File: src/rtl/risc_pkg.sv
`default_nettype none
// ============================================================================
// Module   : risc_pkg
// Brief    : Shared EX-stage types and constants for the 5-bit-FS RISC pipe.
// Revision : 1.0
// ============================================================================
package risc_pkg;

    localparam logic [1:0] BS_INC  = 2'b00;
    localparam logic [1:0] BS_COND = 2'b01;
    localparam logic [1:0] BS_RAA  = 2'b10;
    localparam logic [1:0] BS_BRA  = 2'b11;

    localparam logic [4:0] FS_MOVA = 5'b00000;
    localparam logic [4:0] FS_INC  = 5'b00001;
    localparam logic [4:0] FS_ADD  = 5'b00010;
    localparam logic [4:0] FS_SUB  = 5'b00101;
    localparam logic [4:0] FS_DEC  = 5'b00110;
    localparam logic [4:0] FS_AND  = 5'b01000;
    localparam logic [4:0] FS_OR   = 5'b01010;
    localparam logic [4:0] FS_XOR  = 5'b01100;
    localparam logic [4:0] FS_NOT  = 5'b01110;
    localparam logic [4:0] FS_MOVB = 5'b10000;
    localparam logic [4:0] FS_LSR  = 5'b10100;
    localparam logic [4:0] FS_LSL  = 5'b11000;

    typedef enum logic [0:0] {
        RUN   = 1'b0,
        FLUSH = 1'b1
    } ex_state_t;

    // One decoded instruction as carried across DOF->EX and EX->WB.
    typedef struct packed {
        logic        rw;
        logic [4:0]  da;
        logic [1:0]  md;
        logic [1:0]  bs;
        logic        ps;
        logic        mw;
        logic [4:0]  fs;
        logic [4:0]  sh;
        logic [31:0] bus_a;
        logic [31:0] bus_b;
        logic [31:0] pc;
    } ex_fields_t;

endpackage
`default_nettype wire

File: src/rtl/risc_ex_issue_ctrl_if.sv
`default_nettype none
// ============================================================================
// Module   : risc_ex_issue_ctrl_if
// Brief    : Valid/ready pipeline-stage handshake carrying one decoded beat.
// Revision : 1.0
// ============================================================================
interface risc_ex_issue_ctrl_if;
    import risc_pkg::*;

    logic       valid;
    logic       ready;
    ex_fields_t data;

    modport master (output valid, output data, input  ready);
    modport slave  (input  valid, input  data, output ready);
endinterface
`default_nettype wire

File: src/rtl/risc_branch_resolve.sv
`default_nettype none
// ============================================================================
// Module   : risc_branch_resolve
// Brief    : Combinational BS/PS branch decision and redirect-target select.
// Revision : 1.0
// ============================================================================
module risc_branch_resolve
    import risc_pkg::*;
(
    input  wire logic [1:0]  bs,
    input  wire logic        ps,
    input  wire logic        z,
    input  wire logic [31:0] bra,
    input  wire logic [31:0] raa,
    output logic             taken,
    output logic [31:0]      target
);

    always_comb begin
        taken  = 1'b0;
        target = bra;
        case (bs)
            BS_INC:  taken = 1'b0;
            // PS=0 branches on zero, PS=1 on nonzero
            BS_COND: taken = (z == !ps);
            BS_RAA: begin
                taken  = 1'b1;
                target = raa;
            end
            BS_BRA:  taken = 1'b1;
            default: taken = 1'b0;
        endcase
    end

endmodule
`default_nettype wire

File: src/rtl/risc_ex_issue_ctrl.sv
`default_nettype none
// ============================================================================
// Module   : risc_ex_issue_ctrl
// Brief    : EX-stage issue register, branch resolution and wrong-path flush.
// Revision : 1.0
// ============================================================================
module risc_ex_issue_ctrl
    import risc_pkg::*;
#(
    parameter int FLUSH_CYCLES = 2,
    parameter int CNT_W        = 32
) (
    input  wire logic             clk,
    input  wire logic             reset,
    risc_ex_issue_ctrl_if.slave   dof,
    risc_ex_issue_ctrl_if.master  ex,
    input  wire logic             EX_WB_Z,
    input  wire logic [31:0]      EX_WB_BrA,
    input  wire logic [31:0]      EX_WB_RAA,
    output logic                  branch_taken,
    output logic [31:0]           pc_target,
    output logic                  flush,
    output logic [CNT_W-1:0]      retire_cnt,
    output logic [CNT_W-1:0]      squash_cnt
);

    localparam logic [2:0]       c_FLUSH_INIT = 3'(FLUSH_CYCLES);
    localparam logic [CNT_W-1:0] c_CNT_ONE    = CNT_W'(1);

    ex_state_t        r_state;
    logic [2:0]       r_flush_ctr;
    logic             r_ex_valid;
    ex_fields_t       r_ex_data;
    logic [CNT_W-1:0] r_retire_cnt;
    logic [CNT_W-1:0] r_squash_cnt;

    logic             w_xfer;
    logic             w_dof_ready;
    logic             w_accept;
    logic             w_res_taken;
    logic [31:0]      w_res_target;
    logic             w_taken;
    logic             w_flush;

    risc_branch_resolve u_branch_resolve (
        .bs     (r_ex_data.bs),
        .ps     (r_ex_data.ps),
        .z      (EX_WB_Z),
        .bra    (EX_WB_BrA),
        .raa    (EX_WB_RAA),
        .taken  (w_res_taken),
        .target (w_res_target)
    );

    assign w_xfer      = r_ex_valid & ex.ready;
    assign w_dof_ready = !r_ex_valid | ex.ready;
    assign w_accept    = dof.valid & w_dof_ready;
    // A branch only counts once it actually leaves EX for WB.
    assign w_taken     = w_xfer & w_res_taken;
    assign w_flush     = (r_state == FLUSH) | w_taken;

    always_ff @(posedge clk) begin
        if (!reset) begin
            r_state     <= RUN;
            r_flush_ctr <= 3'd0;
        end else begin
            case (r_state)
                RUN: begin
                    if (w_taken) begin
                        r_state     <= FLUSH;
                        r_flush_ctr <= c_FLUSH_INIT;
                    end
                end
                FLUSH: begin
                    r_flush_ctr <= r_flush_ctr - 3'd1;
                    if (r_flush_ctr <= 3'd1) begin
                        r_state <= RUN;
                    end
                end
                default: begin
                    r_state     <= RUN;
                    r_flush_ctr <= 3'd0;
                end
            endcase
        end
    end

    always_ff @(posedge clk) begin
        if (!reset) begin
            r_ex_valid   <= 1'b0;
            r_ex_data    <= '0;
            r_retire_cnt <= '0;
            r_squash_cnt <= '0;
        end else begin
            if (w_xfer) begin
                r_retire_cnt <= r_retire_cnt + c_CNT_ONE;
            end
            if (w_accept && w_flush) begin
                r_ex_valid   <= 1'b0;
                r_squash_cnt <= r_squash_cnt + c_CNT_ONE;
            end else if (w_accept) begin
                r_ex_valid <= 1'b1;
                r_ex_data  <= dof.data;
            end else if (w_xfer) begin
                r_ex_valid <= 1'b0;
            end
        end
    end

    assign dof.ready    = w_dof_ready;
    assign ex.valid     = r_ex_valid;
    assign ex.data      = r_ex_data;
    assign branch_taken = w_taken;
    assign pc_target    = w_taken ? w_res_target : 32'd0;
    assign flush        = w_flush;
    assign retire_cnt   = r_retire_cnt;
    assign squash_cnt   = r_squash_cnt;

endmodule
`default_nettype wire

File: src/flat_wrapper.sv
// flat-port wrapper written by rule: the top's interface ports become plain ports
module risc_ex_issue_ctrl_flat import risc_pkg::*;
#(
    parameter int FLUSH_CYCLES = 2,
    parameter int CNT_W        = 32
)
  (clk, reset, EX_WB_Z, EX_WB_BrA, EX_WB_RAA, branch_taken, pc_target, flush, retire_cnt, squash_cnt, dof_valid, dof_data, dof_ready, ex_valid, ex_data, ex_ready);
  risc_ex_issue_ctrl_if dof_i ();
  risc_ex_issue_ctrl_if ex_i ();
  input  wire logic clk;
  input  wire logic reset;
  input  wire logic EX_WB_Z;
  input  wire logic [31:0] EX_WB_BrA;
  input  wire logic [31:0] EX_WB_RAA;
  output logic branch_taken;
  output logic [31:0] pc_target;
  output logic flush;
  output logic [CNT_W-1:0] retire_cnt;
  output logic [CNT_W-1:0] squash_cnt;
  input wire logic [$bits(dof_i.valid)-1:0] dof_valid;
  input wire logic [$bits(dof_i.data)-1:0] dof_data;
  output wire logic [$bits(dof_i.ready)-1:0] dof_ready;
  output wire logic [$bits(ex_i.valid)-1:0] ex_valid;
  output wire logic [$bits(ex_i.data)-1:0] ex_data;
  input wire logic [$bits(ex_i.ready)-1:0] ex_ready;
  assign dof_i.valid = dof_valid;
  assign dof_i.data = dof_data;
  assign dof_ready = dof_i.ready;
  assign ex_valid = ex_i.valid;
  assign ex_data = ex_i.data;
  assign ex_i.ready = ex_ready;
  risc_ex_issue_ctrl #(.FLUSH_CYCLES(FLUSH_CYCLES), .CNT_W(CNT_W)) u_core (.clk(clk), .reset(reset), .dof(dof_i), .ex(ex_i), .EX_WB_Z(EX_WB_Z), .EX_WB_BrA(EX_WB_BrA), .EX_WB_RAA(EX_WB_RAA), .branch_taken(branch_taken), .pc_target(pc_target), .flush(flush), .retire_cnt(retire_cnt), .squash_cnt(squash_cnt));
endmodule
File: config.mk
export PLATFORM = ihp-sg13g2
export DESIGN_NAME = risc_ex_issue_ctrl_flat
export DESIGN_NICKNAME = d
export VERILOG_FILES = /design/src/rtl/risc_pkg.sv /design/src/rtl/risc_ex_issue_ctrl_if.sv /design/src/rtl/risc_branch_resolve.sv /design/src/rtl/risc_ex_issue_ctrl.sv /design/src/flat_wrapper.sv
export SDC_FILE = /design/constraint.sdc
export NUM_CORES = 1
export LEC_CHECK = 0
export BUFFER_PORTS_ARGS = -buffer_cell sg13g2_buf_2
export CAP_MARGIN = 30
export CORE_AREA = 20 20 295 229
export DETAILED_ROUTE_END_ITERATION = 10
export DIE_AREA = 0 0 315 249
export SYNTH_ARGS = -nofsm -noshare
export SYNTH_HDL_FRONTEND = slang
export SYNTH_SLANG_ARGS = --single-unit
File: constraint.sdc
create_clock -name clk -period 3.5 [get_ports clk]
set_input_delay 0.175 -clock clk [delete_from_list [all_inputs] [get_ports clk]]
set_output_delay 0.175 -clock clk [all_outputs]
set_load 0.03 [all_outputs]
File: ihp-sg13g2_excerpts/config.mk
# Excerpt of ihp-sg13g2/config.mk
# The design's config.mk overrides what is set with ?=.
export DONT_USE_CELLS += \
sg13g2_lgcp_1 \
sg13g2_sighold \
sg13g2_slgcp_1 \
sg13g2_dfrbp_2
export CORE_MARGIN ?= 17.5
export PLACE_DENSITY ?= 0.65
export MIN_ROUTING_LAYER    ?= Metal2
export MAX_ROUTING_LAYER    ?= Metal5
File: ihp-sg13g2_excerpts/tech.lef
# Excerpt of ihp-sg13g2/lef/sg13g2_tech.lef
LAYER Metal1
  TYPE ROUTING ;
  DIRECTION HORIZONTAL ;
  PITCH 0.42 ;
  WIDTH 0.16 ;
END Metal1
LAYER Metal2
  TYPE ROUTING ;
  DIRECTION VERTICAL ;
  PITCH 0.48 ;
  WIDTH 0.20 ;
END Metal2
LAYER Metal3
  TYPE ROUTING ;
  DIRECTION HORIZONTAL ;
  PITCH 0.42 ;
  WIDTH 0.20 ;
END Metal3
LAYER Metal4
  TYPE ROUTING ;
  DIRECTION VERTICAL ;
  PITCH 0.48 ;
  WIDTH 0.20 ;
END Metal4
LAYER Metal5
  TYPE ROUTING ;
  DIRECTION HORIZONTAL ;
  PITCH 0.42 ;
  WIDTH 0.20 ;
END Metal5
# Excerpt of ihp-sg13g2/lef/sg13g2_stdcell.lef
SITE CoreSite
  CLASS CORE ;
  SIZE 0.48 BY 3.78 ;
END CoreSite
File: ihp-sg13g2_excerpts/setRC.tcl
# Excerpt of ihp-sg13g2/setRC.tcl
# Resistance in kohm and capacitance in pF, per um of wire. Final timing uses extracted values instead.
set_layer_rc -layer Metal2 -resistance 2.53519E-03 -capacitance 1.69121E-04
set_layer_rc -layer Metal3 -resistance 1.54329E-03 -capacitance 1.82832E-04
set_layer_rc -layer Metal4 -resistance 6.31424E-04 -capacitance 1.66454E-04
set_layer_rc -layer Metal5 -resistance 6.84051E-04 -capacitance 8.57431E-05
set_wire_rc -signal -resistance 2.07259E-03 -capacitance 1.73072E-04
set_wire_rc -clock -resistance 2.48603E-03 -capacitance 1.44812E-04
File: ihp-sg13g2_excerpts/cells.lib
/* Excerpt of the cell library that the flow read, with its values unchanged. It holds, for a
   selection of cell families, the type with the most total area after synthesis (run 1). It also
   covers part of the worst setup path after layout (run 1). Delay tables are given for some arcs of
   that path, cut to the rows and columns near its slews and loads. Where several tables fit an
   arc's edges, the slowest sets its delay; tables that set no delay on this path are left out.
   Everything else is left out. */
/* ihp-sg13g2/lib/sg13g2_stdcell_typ_1p20V_25C.lib */
library (sg13g2_stdcell_typ_1p20V_25C) {
  delay_model : table_lookup;
  capacitive_load_unit (1,pf);
  leakage_power_unit : "1pW";
  time_unit : "1ns";
  voltage_unit : "1V";
  nom_temperature : 25;
  nom_voltage : 1.2;
  operating_conditions (sg13g2_stdcell_typ_1p20V_25C) {
    process : 1;
    temperature : 25;
    voltage : 1.2;
  }
  lu_table_template (TIMING_DELAY_7x7ds1) {
    variable_1 : input_net_transition;
    variable_2 : total_output_net_capacitance;
  }
  cell (sg13g2_and2_1) {
    area : 9.072;
    cell_leakage_power : 137.61;
    pin (X) {
      direction : "output";
      function : "(A*B)";
      max_capacitance : 0.3;
      timing () {
        related_pin : "A";
        timing_sense : positive_unate;
        timing_type : combinational;
        cell_fall (TIMING_DELAY_7x7ds1) {
          index_1 ("0.0186, 0.0966");
          index_2 ("0.0234, 0.039");
          values ( \
            "0.112298, 0.147222", \
            "0.147249, 0.182314" \
          );
        }
      }
    }
    pin (A) {
      direction : "input";
      capacitance : 0.00254256;
    }
    pin (B) {
      direction : "input";
      capacitance : 0.00253612;
    }
  }
  cell (sg13g2_buf_1) {
    area : 7.2576;
    pin (X) {
      direction : "output";
      function : "A";
      max_capacitance : 0.3;
      timing () {
        related_pin : "A";
        timing_sense : positive_unate;
        timing_type : combinational;
        cell_fall (TIMING_DELAY_7x7ds1) {
          index_1 ("0.0966, 0.174, 0.3294, 0.6408");
          index_2 ("0.001, 0.0234, 0.039, 0.0648");
          values ( \
            "0.0854813, 0.142136, 0.177085, 0.234525", \
            "0.105421, 0.163464, 0.198522, 0.256115", \
            "0.132725, 0.194589, 0.229552, 0.287209", \
            "0.16867, 0.237272, 0.27227, 0.32979" \
          );
        }
      }
    }
    pin (A) {
      direction : "input";
      capacitance : 0.00226339;
    }
  }
  cell (sg13g2_dfrbpq_1) {
    area : 48.9888;
    cell_leakage_power : 510.516;
    pin (Q) {
      direction : "output";
      function : "IQ";
      max_capacitance : 0.3;
    }
    pin (CLK) {
      direction : "input";
      capacitance : 0.00276968;
    }
    pin (D) {
      direction : "input";
      capacitance : 0.00141962;
    }
    pin (RESET_B) {
      direction : "input";
      capacitance : 0.00508666;
    }
    ff (IQ,IQN) {
      clear : "RESET_B'";
      clocked_on : "CLK";
      next_state : "D";
    }
  }
  cell (sg13g2_mux2_1) {
    area : 18.144;
    cell_leakage_power : 246.339;
    pin (X) {
      direction : "output";
      function : "(!S*A0)+(S*A1)";
      max_capacitance : 0.3;
      timing () {
        related_pin : "S";
        timing_sense : negative_unate;
        timing_type : combinational;
        when : "(A0 * !A1)";
        cell_rise (TIMING_DELAY_7x7ds1) {
          index_1 ("0.0966, 0.174, 0.3294");
          index_2 ("0.001, 0.0234");
          values ( \
            "0.148863, 0.218209", \
            "0.169573, 0.238893", \
            "0.198968, 0.268352" \
          );
        }
      }
    }
    pin (A0) {
      direction : "input";
      capacitance : 0.00278055;
    }
    pin (A1) {
      direction : "input";
      capacitance : 0.00288461;
    }
    pin (S) {
      direction : "input";
      capacitance : 0.00505031;
    }
  }
  cell (sg13g2_nand3_1) {
    area : 9.072;
    pin (Y) {
      direction : "output";
      function : "!(A*B*C)";
      max_capacitance : 0.3;
      timing () {
        related_pin : "B";
        timing_sense : negative_unate;
        timing_type : combinational;
        cell_fall (TIMING_DELAY_7x7ds1) {
          index_1 ("0.174, 0.3294, 0.6408, 1.263");
          index_2 ("0.0648, 0.108");
          values ( \
            "0.504202, 0.761771", \
            "0.569884, 0.82877", \
            "0.689952, 0.960926", \
            "0.886294, 1.19177" \
          );
        }
      }
    }
    pin (A) {
      direction : "input";
      capacitance : 0.00287977;
    }
    pin (B) {
      direction : "input";
      capacitance : 0.00300949;
    }
    pin (C) {
      direction : "input";
      capacitance : 0.00297917;
    }
  }
}
== After elaboration in Yosys (flattened, before gate mapping) ==
Cells that the tools add are included.
Storage, ports and cells
  register bits: 187
  input bits: 187
Operators by class
  $add $sub $neg: 3
  order comparisons: 1
  equal/unequal tests: 5
  multiplexer cells: 10
  bitwise logic cells: 8
  reduce and logical (&&, ||, !) cells: 8
Operators by type and width (count)
  adder 32 x 1 -> 32 bit, second input constant: 2
  2-to-1 mux 32 bit: 2
  one-hot mux 3 bit (2 select lines): 1
  == test 2 bit, second input constant: 2
  2-to-1 mux 1 bit: 4
  OR reduction 2 bit: 2
  bitwise AND 1 bit: 3
  <= comparator 3 x 1 -> 1 bit, second input constant: 1
  2-to-1 mux 3 bit: 1
  NOT 1 bit: 3
  one-hot mux 1 bit (3 select lines): 1
  subtractor 3 x 1 -> 3 bit, second input constant: 1
  == test 2 x 1 -> 1 bit, second input constant: 1
  zero test 1 bit: 2
  zero test 2 bit: 1
  inequality test 2 x 1 -> 1 bit, second input constant: 1
  bitwise OR 1 bit: 2
  one-hot mux 1 bit (2 select lines): 1
  AND reduction 2 bit: 1
  nonzero test 2 bit: 1
  == test 1 bit: 1
  logical AND 1 bit: 1

== Depth between registers and ports, before layout ==
Gate-level depths: netlist (run 1).
  depth in word-level cells: 8
  gate-level depth with buffers: 9
  mapped depth without buffers: 5

== Hierarchy ==
Synthesis (run 1) repeated with hierarchy kept, for this count alone.
Second synthesis, totals
  cells, all modules: 956
  area, all modules: 16785.0 um^2
By module, submodules not included
  risc_ex_issue_ctrl: instances 1, cells each 917, area each 15999.4 um^2, seq. area each 9160.9 um^2
  risc_branch_resolve: instances 1, cells each 39, area each 785.6 um^2, seq. area each 0.0 um^2

== Least setup slack after synthesis (run 1) ==
No wires, ideal clock.
  path type: register -> register
  from: register u_core.r_ex_valid (netlist: u_core.ex.valid)
  to: register u_core.r_ex_data, in the netlist u_core.ex.data[11]
  setup time: 0.117 ns
  data arrival time: 1.234 ns
  data required time: 3.383 ns
  path slack: 2.149 ns
  cell stages (with the launch flop): 8
  buffers on the path: 3
  period minus slack after synthesis: 1.351 ns
  path through: dfrbpq_1 nand2b_1 nand3_1 buf_4 buf_8 buf_4 mux2_1 and2_1
Between the ends
  word-level cells in the longest chain between the ends: 6
  elaborated cells between the ends (all ways): 9
  those cells by class: 6 x bitwise; 3 x reduce/logical
RTL lines
  start: declaration: RTL line risc_ex_issue_ctrl.sv:32  | logic r_ex_valid;
  start signal: assignment: RTL line risc_ex_issue_ctrl.sv:90  | r_ex_valid <= 1'b0;
  start signal: assignment: RTL line risc_ex_issue_ctrl.sv:99  | r_ex_valid <= 1'b0;
  start signal: assignment: RTL line risc_ex_issue_ctrl.sv:102  | r_ex_valid <= 1'b1;
  zero test 1 bit *: RTL line risc_ex_issue_ctrl.sv:56  | assign w_dof_ready = !r_ex_valid | ex.ready;
  bitwise OR 1 bit *: RTL line risc_ex_issue_ctrl.sv:56
  net dof_ready: RTL line flat_wrapper.sv:22  | output wire logic [$bits(dof_i.ready)-1:0] dof_ready;
  bitwise AND 1 bit *: RTL line risc_ex_issue_ctrl.sv:57  | assign w_accept = dof.valid & w_dof_ready;
  logical AND 1 bit: RTL line risc_ex_issue_ctrl.sv:98  | if (w_accept && w_flush) begin
  NOT 1 bit (no line)
  AND reduction 2 bit (no line) *
  end signal: assignment: RTL line risc_ex_issue_ctrl.sv:103  | r_ex_data <= dof.data;
  end: declaration: RTL line risc_ex_issue_ctrl.sv:33  | ex_fields_t r_ex_data;
The timed path passes the listed nets; every way through them passes the cells marked *.
A chain may end at the register's enable or synchronous reset.

== Final worst setup path (run 1) ==
  from: register u_core.r_ex_valid (netlist: u_core.ex.valid)
  to: register u_core.r_ex_data, in the netlist u_core.ex.data[112]
Between the ends
  word-level cells in the longest chain between the ends: 6
  elaborated cells between the ends (all ways): 9
  those cells by class: 6 x bitwise; 3 x reduce/logical
RTL lines (RTL line)
  bitwise AND 1 bit or zero test 1 bit (tied branches): risc_ex_issue_ctrl.sv:55, risc_ex_issue_ctrl.sv:56
  bitwise AND 1 bit or bitwise OR 1 bit (tied branches): risc_ex_issue_ctrl.sv:59, risc_ex_issue_ctrl.sv:56
  bitwise OR 1 bit or bitwise AND 1 bit (tied branches): risc_ex_issue_ctrl.sv:60, risc_ex_issue_ctrl.sv:57
  logical AND 1 bit: risc_ex_issue_ctrl.sv:98
  NOT 1 bit (no line)
  AND reduction 2 bit (no line) *
Every way passes the cells marked *; elsewhere a longest branch is shown, timed or not.

== The excerpt's cells in the synthesized netlist (run 1) ==
Cells by type
  dfrbpq_1: count 187, area of all instances 9160.9 um^2
  mux2_1: count 119, area of all instances 2159.1 um^2
  and2_1: count 139, area of all instances 1261.0 um^2
  buf_1: count 45, area of all instances 326.6 um^2
  nand3_1: count 16, area of all instances 145.2 um^2
  types not in the excerpt (24): count 385, area of all instances 3737.7 um^2
  total: count 891, area of all instances 16790.5 um^2

== Cell delays on the worst setup path of the routed design (run 1) ==
Extracted parasitics: loads include the wires, and delays are computed at the effective capacitance, not at the whole load.
Launch
  path type: register -> register
  launch clock arrival: 0.3722 ns
Arc by arc
  dfrbpq_1: pins CLK->Q, edges rise->fall, wire delay to the input 0.0000 ns, input slew 0.0291 ns, load 0.0260 pF, cell delay 0.2197 ns
  and2_1: pins A->X, edges fall->fall, wire delay to the input 0.0002 ns, input slew 0.0853 ns, load 0.0262 pF, cell delay 0.1482 ns
  a221oi_1: pins A2->Y, edges fall->rise, wire delay to the input 0.0001 ns, input slew 0.0875 ns, load 0.0314 pF, cell delay 0.4165 ns
  nand3_1: pins B->Y, edges rise->fall, wire delay to the input 0.0005 ns, input slew 0.4420 ns, load 0.0710 pF, cell delay 0.6493 ns
  buf_1: pins A->X, edges fall->fall, wire delay to the input 0.0029 ns, input slew 0.6133 ns, load 0.0385 pF, cell delay 0.2673 ns
  buf_1: pins A->X, edges fall->fall, wire delay to the input 0.0003 ns, input slew 0.1290 ns, load 0.0526 pF, cell delay 0.2157 ns
  mux2_1: pins S->X, edges fall->rise, wire delay to the input 0.0010 ns, input slew 0.1672 ns, load 0.0059 pF, cell delay 0.1828 ns
  and2_1: pins B->X, edges rise->rise, wire delay to the input 0.0000 ns, input slew 0.0419 ns, load 0.0039 pF, cell delay 0.0889 ns
At the end point
  data arrival time: 2.5657 ns
  data required time: 3.7553 ns
  path slack: 1.1896 ns

==> results.json, run 1 <==
{
  "clock_path_buffers": 3,
  "min_path_cells": 3,
  "ios": 405,
  "path_cells": "and2_1 -> a221oi_1 -> nand3_1 -> buf_1 -> buf_1 -> mux2_1 -> and2_1",
  "avgSynthCellArea_um2": 18.84,
  "synth_seq_cells": 187,
  "drc": 0,
  "worst_ep_arrival_time_ps": 2570,
  "synth_flop_cell": "dfrbpq_1",
  "intPower_mw": 4.620,
  "min_delay_worst_endpoint": "u_core.ex.valid",
  "syn2layout_area_growth_pct": 39.06,
  "switchingPower_mw": 1.006,
  "power.total_mw": 5.628,
  "floorplan.initialDensity": 0.2996,
  "cts-hold-fix-buffers": 1,
  "numPortBuffers": 404,
  "grt_max_degree": 17,
  "skew_ps": 11.43,
  "slowest_delay_ps": 650,
  "cts_tree": "done",
  "drv_fanout": 1,
  "drt_iter0_drc": 277,
  "core_um2": 56040,
  "cts_setup_buffers": 0,
  "overflow": 0,
  "layout.cells.non_filler": 1549,
  "final_nets": 1733,
  "leakage_nw": 2181,
  "outcome": "finished, violations left",
  "antenna_found_initial": 0,
  "clk_pin_slew_ps": 30,
  "num-fill-cells": 3459,
  "r2r_start": "u_core.ex.valid",
  "final_cell_mix": "buf_2, dfrbpq_1, tiehi",
  "r2r_setup_slack_ps": 1190,
  "pwr-share-seq": 0.541,
  "dr.pass1.iters": 4,
  "reg2reg_to": "u_core.ex.data[112]",
  "diodes": 0,
  "fp-row-count": 54,
  "p_clk_frac": 0.366,
  "final_common_cell": "buf_2",
  "violations": "fanout limit",
  "path_class": "reg -> reg",
  "startpoint_type": "register",
  "drive_gt1_frac": 0.2957,
  "seq_area_frac_synth": 0.5456,
  "critical-path-slowest-cell": "nand3_1",
  "setup_viol_count_final": 0,
  "min_path_type": "in -> reg",
  "grt_pass1_vias": 8377,
  "taps": 0,
  "fp.dieW_um": 315,
  "tightest_slew_ps": 615.1,
  "fin_area_um2": 23350,
  "worstHoldStart": "dof_valid",
  "pwr-share-comb": 0.093,
  "hold_viol": 0,
  "fin_crit_sh": 0.6601,
  "wl_mm": 43.93,
  "num_vias": 7797,
  "vias_per_cell": 5.034,
  "postPlaceCellArea_um2": 21800,
  "critPathCaptureType": "register",
  "period_minus_slack_ps": 2310,
  "place_hpwl_mm": 36.28,
  "dieArea_um2": 78440,
  "synth_area_um2": 16790,
  "ys.warnings.count": 1,
  "postLayoutCoreUtil": 0.4166,
  "clock_latency_ps": 380,
  "finalMaxSlewViolations": 0,
  "p_sw_frac": 0.1787,
  "cap_violations": 0,
  "final.setup.tns_ps": 0,
  "dieHeight_um": 249,
  "crit_path_max_fanout": 8,
  "postRouteAntennaNets": 0,
  "synthCells": 891,
  "wl_per_cell_um": 28.36,
  "ctsResizeCount": 0,
  "cts.sinks": 187,
  "max_freq_ghz": 0.4328,
  "cts_inserted_buffers": 49,
  "peakVddDrop_mv": 5.254,
  "dp.cells": 1494,
  "grt_pass1_wl_mm": 63.81,
  "grt_usage": 0.07151,
  "rsz0062_at_grt": "no",
  "relSlewSlack": 0.7547,
  "p_per_area_nw_per_um2": 241.0,
  "r2r_cells": 7,
  "synth_cell_types": 29,
  "required_ps": 3760,
  "cts_root_buf": "buf_8",
  "gp_congestion": 0.6147,
  "htreeDepth": 5
}
==> area by class of cell <==
type,count,area (µm²),area share
clock buffer,49,1504,0.06442
clock inverter,5,27.22,0.001166
inverter,17,92.53,0.003963
multi-input combinational,616,6920,0.2964
sequential,187,9161,0.3923
tie,187,1357,0.05812
timing repair buffer,488,4287,0.1836
==> worst max path at each step <==
stage / startpoint / slack [ps] / endpoint
after detailed placement: ex_ready / 1060 / u_core.ex.data[4]
after floorplan: u_core.ex.valid / 2150 / u_core.ex.data[11]
final: u_core.ex.valid / 1190 / u_core.ex.data[112]
after global placement: ex_ready / 1130 / u_core.ex.data[83]
after global routing: u_core.ex.valid / 900 / u_core.ex.data[47]
after CTS: u_core.ex.valid / 1100 / u_core.ex.data[112]
==> kinds of logic (layout without fill, tap and decap cells) <==
logic type | Yosys count | after routing | synth area share
mux | 119 | 119 | 0.1286
simple gates | 377 | 377 | 0.2023
xor+xnor | 49 | 49 | 0.04236
flops | 187 | 187 | 0.5456
compound gates | 71 | 71 | 0.03890
buf+inv | 87 | 559 | 0.04182
other cells | 1 | 187 | 0.0004322
==> critical path: cells and delay by family, from the launching register on <==
kind / cells / cell delay [ps]
AO/OA/AOI/OAI: 1 / 420
buffers and inverters: 2 / 490
flip-flops: 1 / 220
multiplexers: 1 / 180
AND/OR/NAND/NOR: 3 / 890
==> registers in the layout (all words and copies together) (netlist names) <==
signal              cells
u_core.ex.data        118
u_core.retire_cnt      32
u_core.squash_cnt      32
u_core.r_flush_ctr      3
u_core.ex.valid         1
u_core.r_state          1
==> synth_stat cells (3+ instances only) <==
library cell,n,area share
nand4_1,32,0.021
nor4_1,14,0.0091
and3_1,3,0.0023
and4_1,7,0.0061
xnor2_1,31,0.027
nand3_1,16,0.0086
nor2_1,53,0.023
nand2_1,82,0.035
xor2_1,18,0.016
nand2b_1,3,0.0016
dfrbpq_1,187,0.55
and2_1,139,0.075
buf_4,5,0.0043
nor4_2,3,0.0039
buf_1,45,0.019
nor3_1,8,0.0043
inv_1,17,0.0055
or3_1,13,0.0098
a21oi_1,52,0.028
buf_2,18,0.0097
o21ai_1,17,0.0092
mux2_1,119,0.13
==> power by group through the flow <==
stage,clock (mW),combinational (mW),sequential (mW)
after floorplan,0,0.248,3.14
final,2.06,0.524,3.05
after global routing,2.20,0.567,3.05
after detailed placement,0,0.524,3.07
after global placement,0,0.520,3.07
after CTS,2.11,0.527,3.05
==> per-stage QoR <==
| stage | setup slack (ps) | hold slack, ps |
|---|---|---|
| global route | 904.5 | 3.419 |
| finish | 1190 | 26.94 |
| global placement | 1129 | 314.5 |
| floorplan | 2149 | 285.4 |
| CTS | 1095 | 4.000 |
| detailed placement | 1064 | 322.6 |
==> metal layers <==
metal	share of wire	GRT usage	vias to the layer above	routed length (µm)
Metal1	-	-	4270	-
Metal2	0.54	0.1698	3476	23510
Metal3	0.46	0.1199	51	20000
Metal4	0.0097	0.001308	0	428
Metal5	0	0	-	0
No activity file was read; power rests on OpenSTA's default activity.
==> run 2: changes to the inputs <==
--- a/config.mk
+++ b/config.mk
@@ -5,11 +5,12 @@
 export SDC_FILE = /design/constraint.sdc
 export NUM_CORES = 1
 export LEC_CHECK = 0
+export ABC_AREA = 1
 export BUFFER_PORTS_ARGS = -buffer_cell sg13g2_buf_2
 export CAP_MARGIN = 30
-export CORE_AREA = 20 20 295 229
+export CORE_AREA = 20 20 286 223
 export DETAILED_ROUTE_END_ITERATION = 10
-export DIE_AREA = 0 0 315 249
+export DIE_AREA = 0 0 306 243
 export SYNTH_ARGS = -nofsm -noshare
 export SYNTH_HDL_FRONTEND = slang
 export SYNTH_SLANG_ARGS = --single-unit
==> constraint.sdc (replaced) <==
create_clock -name clk -period 2.35 [get_ports clk]
set_input_delay 0.1175 -clock clk [delete_from_list [all_inputs] [get_ports clk]]
set_output_delay 0.1175 -clock clk [all_outputs]
set_load 0.03 [all_outputs]
==> run 2 against run 1 <==
Against the previous run:
- the flow finishes with violations (fanout limit, setup timing)
- sequential power rose by 50%
- worst setup slack got worse by 1500 ps
- via count rose by 22%
- critical endpoint is now u_core.retire_cnt[3]
- core utilization rose by 7.0 points
- worst hold slack improved by 15 ps
- largest power group unchanged
- global-route usage rose by 1.0 points
- register-to-register slack got worse by 1500 ps
- critical path type unchanged
==> results.json, run 2 <==
{
  "largest_reg_flops": 118,
  "synthCells": 1005,
  "r2r_cells": 32,
  "dieHeight_um": 243,
  "reg2reg_to": "u_core.retire_cnt[3]",
  "synth_area_um2": 15770,
  "floorplan.initialDensity": 0.3022,
  "clock_latency_ps": 380,
  "hold_ws_ps": 41.99,
  "yosysMostFrequentCell": "dfrbpq_1",
  "min_path_cells": 3,
  "fp-row-count": 52,
  "cap_violations": 0,
  "dp.cells": 1638,
  "cts_tree": "done",
  "core_um2": 52170,
  "final_nets": 2087,
  "cpMostUsedCell": "buf_1",
  "finalMaxSlewViolations": 0,
  "synth_top_area_frac": 0.5810,
  "setup_ws_ps": -278.6,
  "fin_crit_sh": 1.119,
  "hold_viol": 0,
  "num_vias": 9543,
  "antenna_found_initial": 0,
  "wl_metal4_mm": 1.694,
  "critPathCaptureType": "register",
  "cts_root_buf": "buf_8",
  "critical-path-slowest-cell": "dfrbpq_1",
  "syn2layout_area_growth_pct": 60.94,
  "pwr-share-seq": 0.530,
  "synth_flop_cell": "dfrbpq_1",
  "path_delay_family": "buffers and inverters",
  "wl_metal3_mm": 20.56,
  "htreeDepth": 5,
  "min_delay_worst_endpoint": "u_core.ex.data[108]",
  "num-fill-cells": 2994,
  "pwr-share-comb": 0.114,
  "routed.top_layer": "Metal5",
  "postRouteAntennaNets": 0,
  "r2r_setup_slack_ps": -280,
  "wl_metal2_mm": 26.82,
  "drt_iter0_drc": 567,
  "ys.warnings.count": 1,
  "taps": 0,
  "p_per_area_nw_per_um2": 341.5,
  "drv_fanout": 1,
  "leakage_nw": 1862,
  "diodes": 0,
  "preCtsSetupSlack_ps": -37.60,
  "synth.cells.most_frequent": "dfrbpq_1, inv_1, a21oi_1, o21ai_1, nor2_1",
  "gp_congestion": 0.6021,
  "p_sw_frac": 0.1952,
  "drive_gt1_frac": 0.2664,
  "grt_pass1_wl_mm": 68.91,
  "power.total_mw": 8.665,
  "cts_inserted_buffers": 49,
  "drc": 0,
  "slowest_delay_ps": 180,
  "layout.cells.non_filler": 1903,
  "final_cell_mix": "buf_2, buf_1, tiehi",
  "rsz0062_at_grt": "yes",
  "crit_path_start": "u_core.retire_cnt[2]",
  "tightest_slew_ps": 214.6,
  "seq_area_frac_synth": 0.5810,
  "place_hpwl_mm": 36.57,
  "worstHoldStart": "dof_data[108]",
  "setup_viol_count_final": 6,
  "grt_max_degree": 17,
  "ios": 405,
  "fp.dieW_um": 306,
  "final.setup.tns_ps": -781.4,
  "grt_usage": 0.08176,
  "synth_cell_types": 24,
  "vias_per_cell": 5.015,
  "clk_pin_slew_ps": 30,
  "synth_seq_cells": 187,
  "relSlewSlack": 0.9144,
  "dieArea_um2": 74360,
  "min_path_type": "in -> reg",
  "path_class": "reg -> reg",
  "dr.pass1.iters": 5,
  "intPower_mw": 6.972,
  "grt_pass1_vias": 9206,
  "violations": "fanout limit, setup timing",
  "skew_ps": 7.761,
  "startpoint_type": "register",
  "r2r_start": "u_core.retire_cnt[2]",
  "wl_per_cell_um": 25.79,
  "peakVddDrop_mv": 5.350,
  "wl_mm": 49.08,
  "final_common_cell": "buf_2",
  "cp.buffers_inverters": 28,
  "period_minus_slack_ps": 2629,
  "outcome": "finished, violations left",
  "avgSynthCellArea_um2": 15.69,
  "p_clk_frac": 0.356,
  "crit_path_max_fanout": 2,
  "numPortBuffers": 404,
  "cts.sinks": 187,
  "switchingPower_mw": 1.692,
  "synth_top_area_cell": "dfrbpq_1",
  "clock_path_buffers": 3,
  "required_ps": 2590,
  "max_freq_ghz": 0.3804,
  "synthTopCellsByArea": "dfrbpq_1, a21oi_1, o21ai_1",
  "overflow": 0,
  "worst_ep_arrival_time_ps": 2870
}
==> run 2: worst max path at each step <==
stage,end,slack (ps),cells past startpoint
final,u_core.retire_cnt[3],-280,32
after detailed placement,u_core.retire_cnt[28],-40,22
after global placement,u_core.retire_cnt[28],20,22
after global routing,u_core.retire_cnt[3],-450,32
after floorplan,u_core.retire_cnt[29],60,22
after CTS,u_core.retire_cnt[28],-0.5,22
==> run 2: logic make-up after synthesis <==
| logic type | Yosys count | synth area share |
|---|---|---|
| DFF | 187 | 0.5810 |
| xor gates and xnor gates | 8 | 0.007365 |
| other | 1 | 0.0004603 |
| AOI/OAI and AO/OA | 286 | 0.1646 |
| buffers and inverters | 228 | 0.08562 |
| and+or+nand+nor | 295 | 0.1610 |
==> run 2: metal layers <==
metal / vias up / GRT usage
Metal2: 4309 / 0.2071
Metal1: 4995 / -
Metal3: 237 / 0.1268
Metal5: - / 0
Metal4: 2 / 0.002270
==> run 2: cell type report <==
type,count,area (µm²),share of cell area
clock buffer,49,1504,0.05927
inverter,169,921.7,0.03632
multi-input combinational,589,5338,0.2104
sequential,187,9165,0.3611
tie,187,1357,0.05348
timing repair buffer,717,7063,0.2783
clock inverter,5,27.22,0.001073
==> run 2: repair_timing <==
| item | 4_1_cts | 5_1_grt |
|---|---|---|
| hold buffers | 122 | 0 |
| hold endpoints to repair | 118 | 0 |
| gates resized for setup | 1 | 21 |
| pin swaps | 1 | 10 |
| setup buffers | 2 | 87 |
| setup endpoints to repair | 3 | 16 |
==> run 2: worst reg2reg max path: cells and delay by family (launching register included) <==
kind	cells	stage delay (ps)
flops	1	180
buf+inv	28	2010
simple gates	4	320
==> run 2: per-stage QoR <==
| step | util | instance area, µm² |
|---|---|---|
| 2_1_floorplan | - | 17120 |
| 3_3_place_gp | 0.4046 | 21110 |
| 3_5_place_dp | 0.4046 | 21110 |
| 4_1_cts | 0.4725 | 24650 |
| 5_1_grt | 0.4864 | 25380 |
| 6_report | 0.4864 | 25380 |
==> run 2: power groups by stage <==
stage	clock network (mW)	registers [mW]	logic, mW
2_1_floorplan	0	4.79	0.293
3_3_place_gp	0	4.62	0.827
3_5_place_dp	0	4.63	0.839
4_1_cts	3.14	4.59	0.973
5_1_grt	3.27	4.60	1.07
6_report	3.08	4.59	0.990
==> run 3: changes to the inputs <==
--- a/config.mk
+++ b/config.mk
@@ -5,12 +5,11 @@
 export SDC_FILE = /design/constraint.sdc
 export NUM_CORES = 1
 export LEC_CHECK = 0
-export ABC_AREA = 1
 export BUFFER_PORTS_ARGS = -buffer_cell sg13g2_buf_2
 export CAP_MARGIN = 30
-export CORE_AREA = 20 20 286 223
+export CORE_AREA = 20 20 295 229
 export DETAILED_ROUTE_END_ITERATION = 10
-export DIE_AREA = 0 0 306 243
+export DIE_AREA = 0 0 315 249
 export SYNTH_ARGS = -nofsm -noshare
 export SYNTH_HDL_FRONTEND = slang
 export SYNTH_SLANG_ARGS = --single-unit
==> constraint.sdc (replaced) <==
create_clock -name clk -period 2.35 [get_ports clk]
set_input_delay 0.1175 -clock clk [delete_from_list [all_inputs] [get_ports clk]]
set_output_delay 0.1175 -clock clk [all_outputs]
set_load 0.02 [all_outputs]
==> run 3 against run 2 <==
Against the previous run:
- the run ends with fanout limit unresolved
- critical path depth shrank 25
- register-to-register slack gained 730 ps
- clock skew shrank 1.6 ps
- total power shrank 2.5%
- sequential power shrank 1%
- first-iteration DRC count shrank 37%
- combinational power shrank 13%
- worst hold slack gained 7.2 ps
- global-route usage shrank 0.80 points
- fmax grew 35%
- critical endpoint is now pc_target[5]
- highest routed layer unchanged
==> results.json, run 3 (synthesis results as in run 1) <==
{
  "outcome": "finished, violations left",
  "violations": "fanout limit",
  "crit_path_start": "u_core.ex.data[109]",
  "startpoint_type": "register",
  "hold_ws_ps": 49.21,
  "skew_ps": 6.159,
  "drv_fanout": 1,
  "p_per_area_nw_per_um2": 333.9,
  "ios": 405,
  "grt_pass1_wl_mm": 66.43,
  "antenna_found_initial": 0,
  "wl_metal3_mm": 19.85,
  "syn2layout_area_growth_pct": 50.76,
  "dieHeight_um": 249,
  "setup_ws_ps": 402.3,
  "cts.sinks": 187,
  "setup_viol_count_final": 0,
  "grt_usage": 0.07371,
  "fp-row-count": 54,
  "r2r_start": "u_core.ex.valid",
  "regArea_um2": 9161,
  "fp.dieW_um": 315,
  "rsz0062_at_grt": "no",
  "preCtsSetupSlack_ps": 571.2,
  "clk_pin_slew_ps": 30,
  "largest_reg_flops": 118,
  "gp_congestion": 0.6087,
  "cts_tree": "done",
  "final.setup.tns_ps": 0,
  "floorplan.initialDensity": 0.2996,
  "drive_gt1_frac": 0.2747,
  "critPathCapture": "pc_target[5]",
  "final_nets": 1855,
  "tightest_slew_ps": 407.4,
  "htreeDepth": 5,
  "hold_viol": 0,
  "diodes": 0,
  "gr-usage-metal3": 0.1168,
  "top_usage_layer": "Metal2",
  "finalMaxSlewViolations": 0,
  "drt_iter0_drc": 360,
  "critPathCaptureType": "output pin",
  "crit_path_max_fanout": 8,
  "grt_max_degree": 17,
  "dr.pass1.iters": 4,
  "multi_input_area_um2": 6920,
  "drc": 0,
  "r2r_setup_slack_ps": 450,
  "cts_inserted_buffers": 49,
  "min_path_type": "in -> reg",
  "core_um2": 56040,
  "reg2reg_to": "u_core.ex.data[102]",
  "numPortBuffers": 404,
  "taps": 0,
  "required_ps": 2230,
  "clock_path_buffers": 3,
  "place_hpwl_mm": 36.12,
  "period_minus_slack_ps": 1948,
  "worstHoldStart": "dof_data[108]",
  "final_common_cell": "buf_2",
  "overflow": 0,
  "grt_use_metal4": 0.001417,
  "ctsResizeCount": 0,
  "wl_metal2_mm": 24.95,
  "wl_metal4_um": 930,
  "worst_ep_arrival_time_ps": 1830,
  "r2r_cells": 9,
  "leakage_nw": 2102,
  "dieArea_um2": 78440,
  "peakVddDrop_mv": 18.60,
  "max_freq_ghz": 0.5134,
  "clock_latency_ps": 380,
  "grt_pass1_vias": 8873,
  "final_cell_mix": "buf_2, dfrbpq_1, tiehi",
  "relSlewSlack": 0.8375,
  "cap_violations": 0,
  "path_class": "reg -> out",
  "vias_per_cell": 5.027,
  "wl_mm": 45.74,
  "grt_util_metal2": 0.1834,
  "num-fill-cells": 3322,
  "num_vias": 8400,
  "cts_root_buf": "buf_8",
  "fin_crit_sh": 0.8288,
  "postRouteAntennaNets": 0,
  "wl_per_cell_um": 27.37
}
==> run 3: cell types whose count changed in the layout (fill, tap and decap cells not counted), sizes merged, moves of 44 or more <==
cell	previous run	this run
nor2	107	53
buf	644	540
and2	4	139
nor2b	46	2
inv	174	22
mux2	0	119
nor3	68	8
a21oi	164	52
o21ai	122	17
==> run 3: where the power goes <==
part | total (mW) | switching [mW] | internal, mW
combinational | 0.863 | 0.384 | 0.478
sequential | 4.54 | 0.0558 | 4.48
clock | 3.05 | 1.02 | 2.03
total | 8.45 | 1.46 | 6.99
==> run 3: what timing repair did <==
action | CTS | global route
endpoints found under the setup margin | 0 | 0
hold buffers | 118 | 1
endpoints found under the hold margin | 117 | 1
setup buffers | 0 | 0
==> run 3: routing by layer <==
metal	share of wire	up-vias
Metal1	-	4509
Metal2	0.55	3756
Metal3	0.43	133
Metal4	0.020	2
Metal5	0.00013	-
==> run 3: worst min path at each step <==
stage / to / slack (ps) / cells past startpoint
floorplan: u_core.ex.valid / 230 / 2
detailed placement: u_core.squash_cnt[22] / 330 / 2
finish: u_core.ex.data[108] / 50 / 3
global placement: u_core.retire_cnt[25] / 310 / 2
CTS: u_core.ex.data[98] / 1 / 3
global route: u_core.ex.data[108] / 30 / 3
==> run 3: stage by stage <==
step	instance area [µm²]	std cells	power, mW	util
3_5_place_dp	21840	1498	5.305	0.3897
3_3_place_gp	21840	1498	5.295	0.3897
4_1_cts	25300	1670	8.516	0.4514
5_1_grt	25310	1671	8.727	0.4517
2_1_floorplan	18140	1077	4.998	-
6_report	25310	1671	8.451	0.4517
==> run 3: layout make-up <==
cell class	instances	share of cell area
Sequential cell	187	0.3619
Multi-Input combinational cell	616	0.2734
Timing Repair Buffer	610	0.2469
Clock buffer	49	0.05942
Tie cell	187	0.05362
Inverter	17	0.003656
Clock inverter	5	0.001075
==> run 3: critical path: stages (launching register included) <==
cell	delay, ps
dfrbpq_1	210
buf_1	210
nor2b_1	300
buf_1	220
buf_1	210
nand2_1	90
a21oi_1	90
buf_2	140
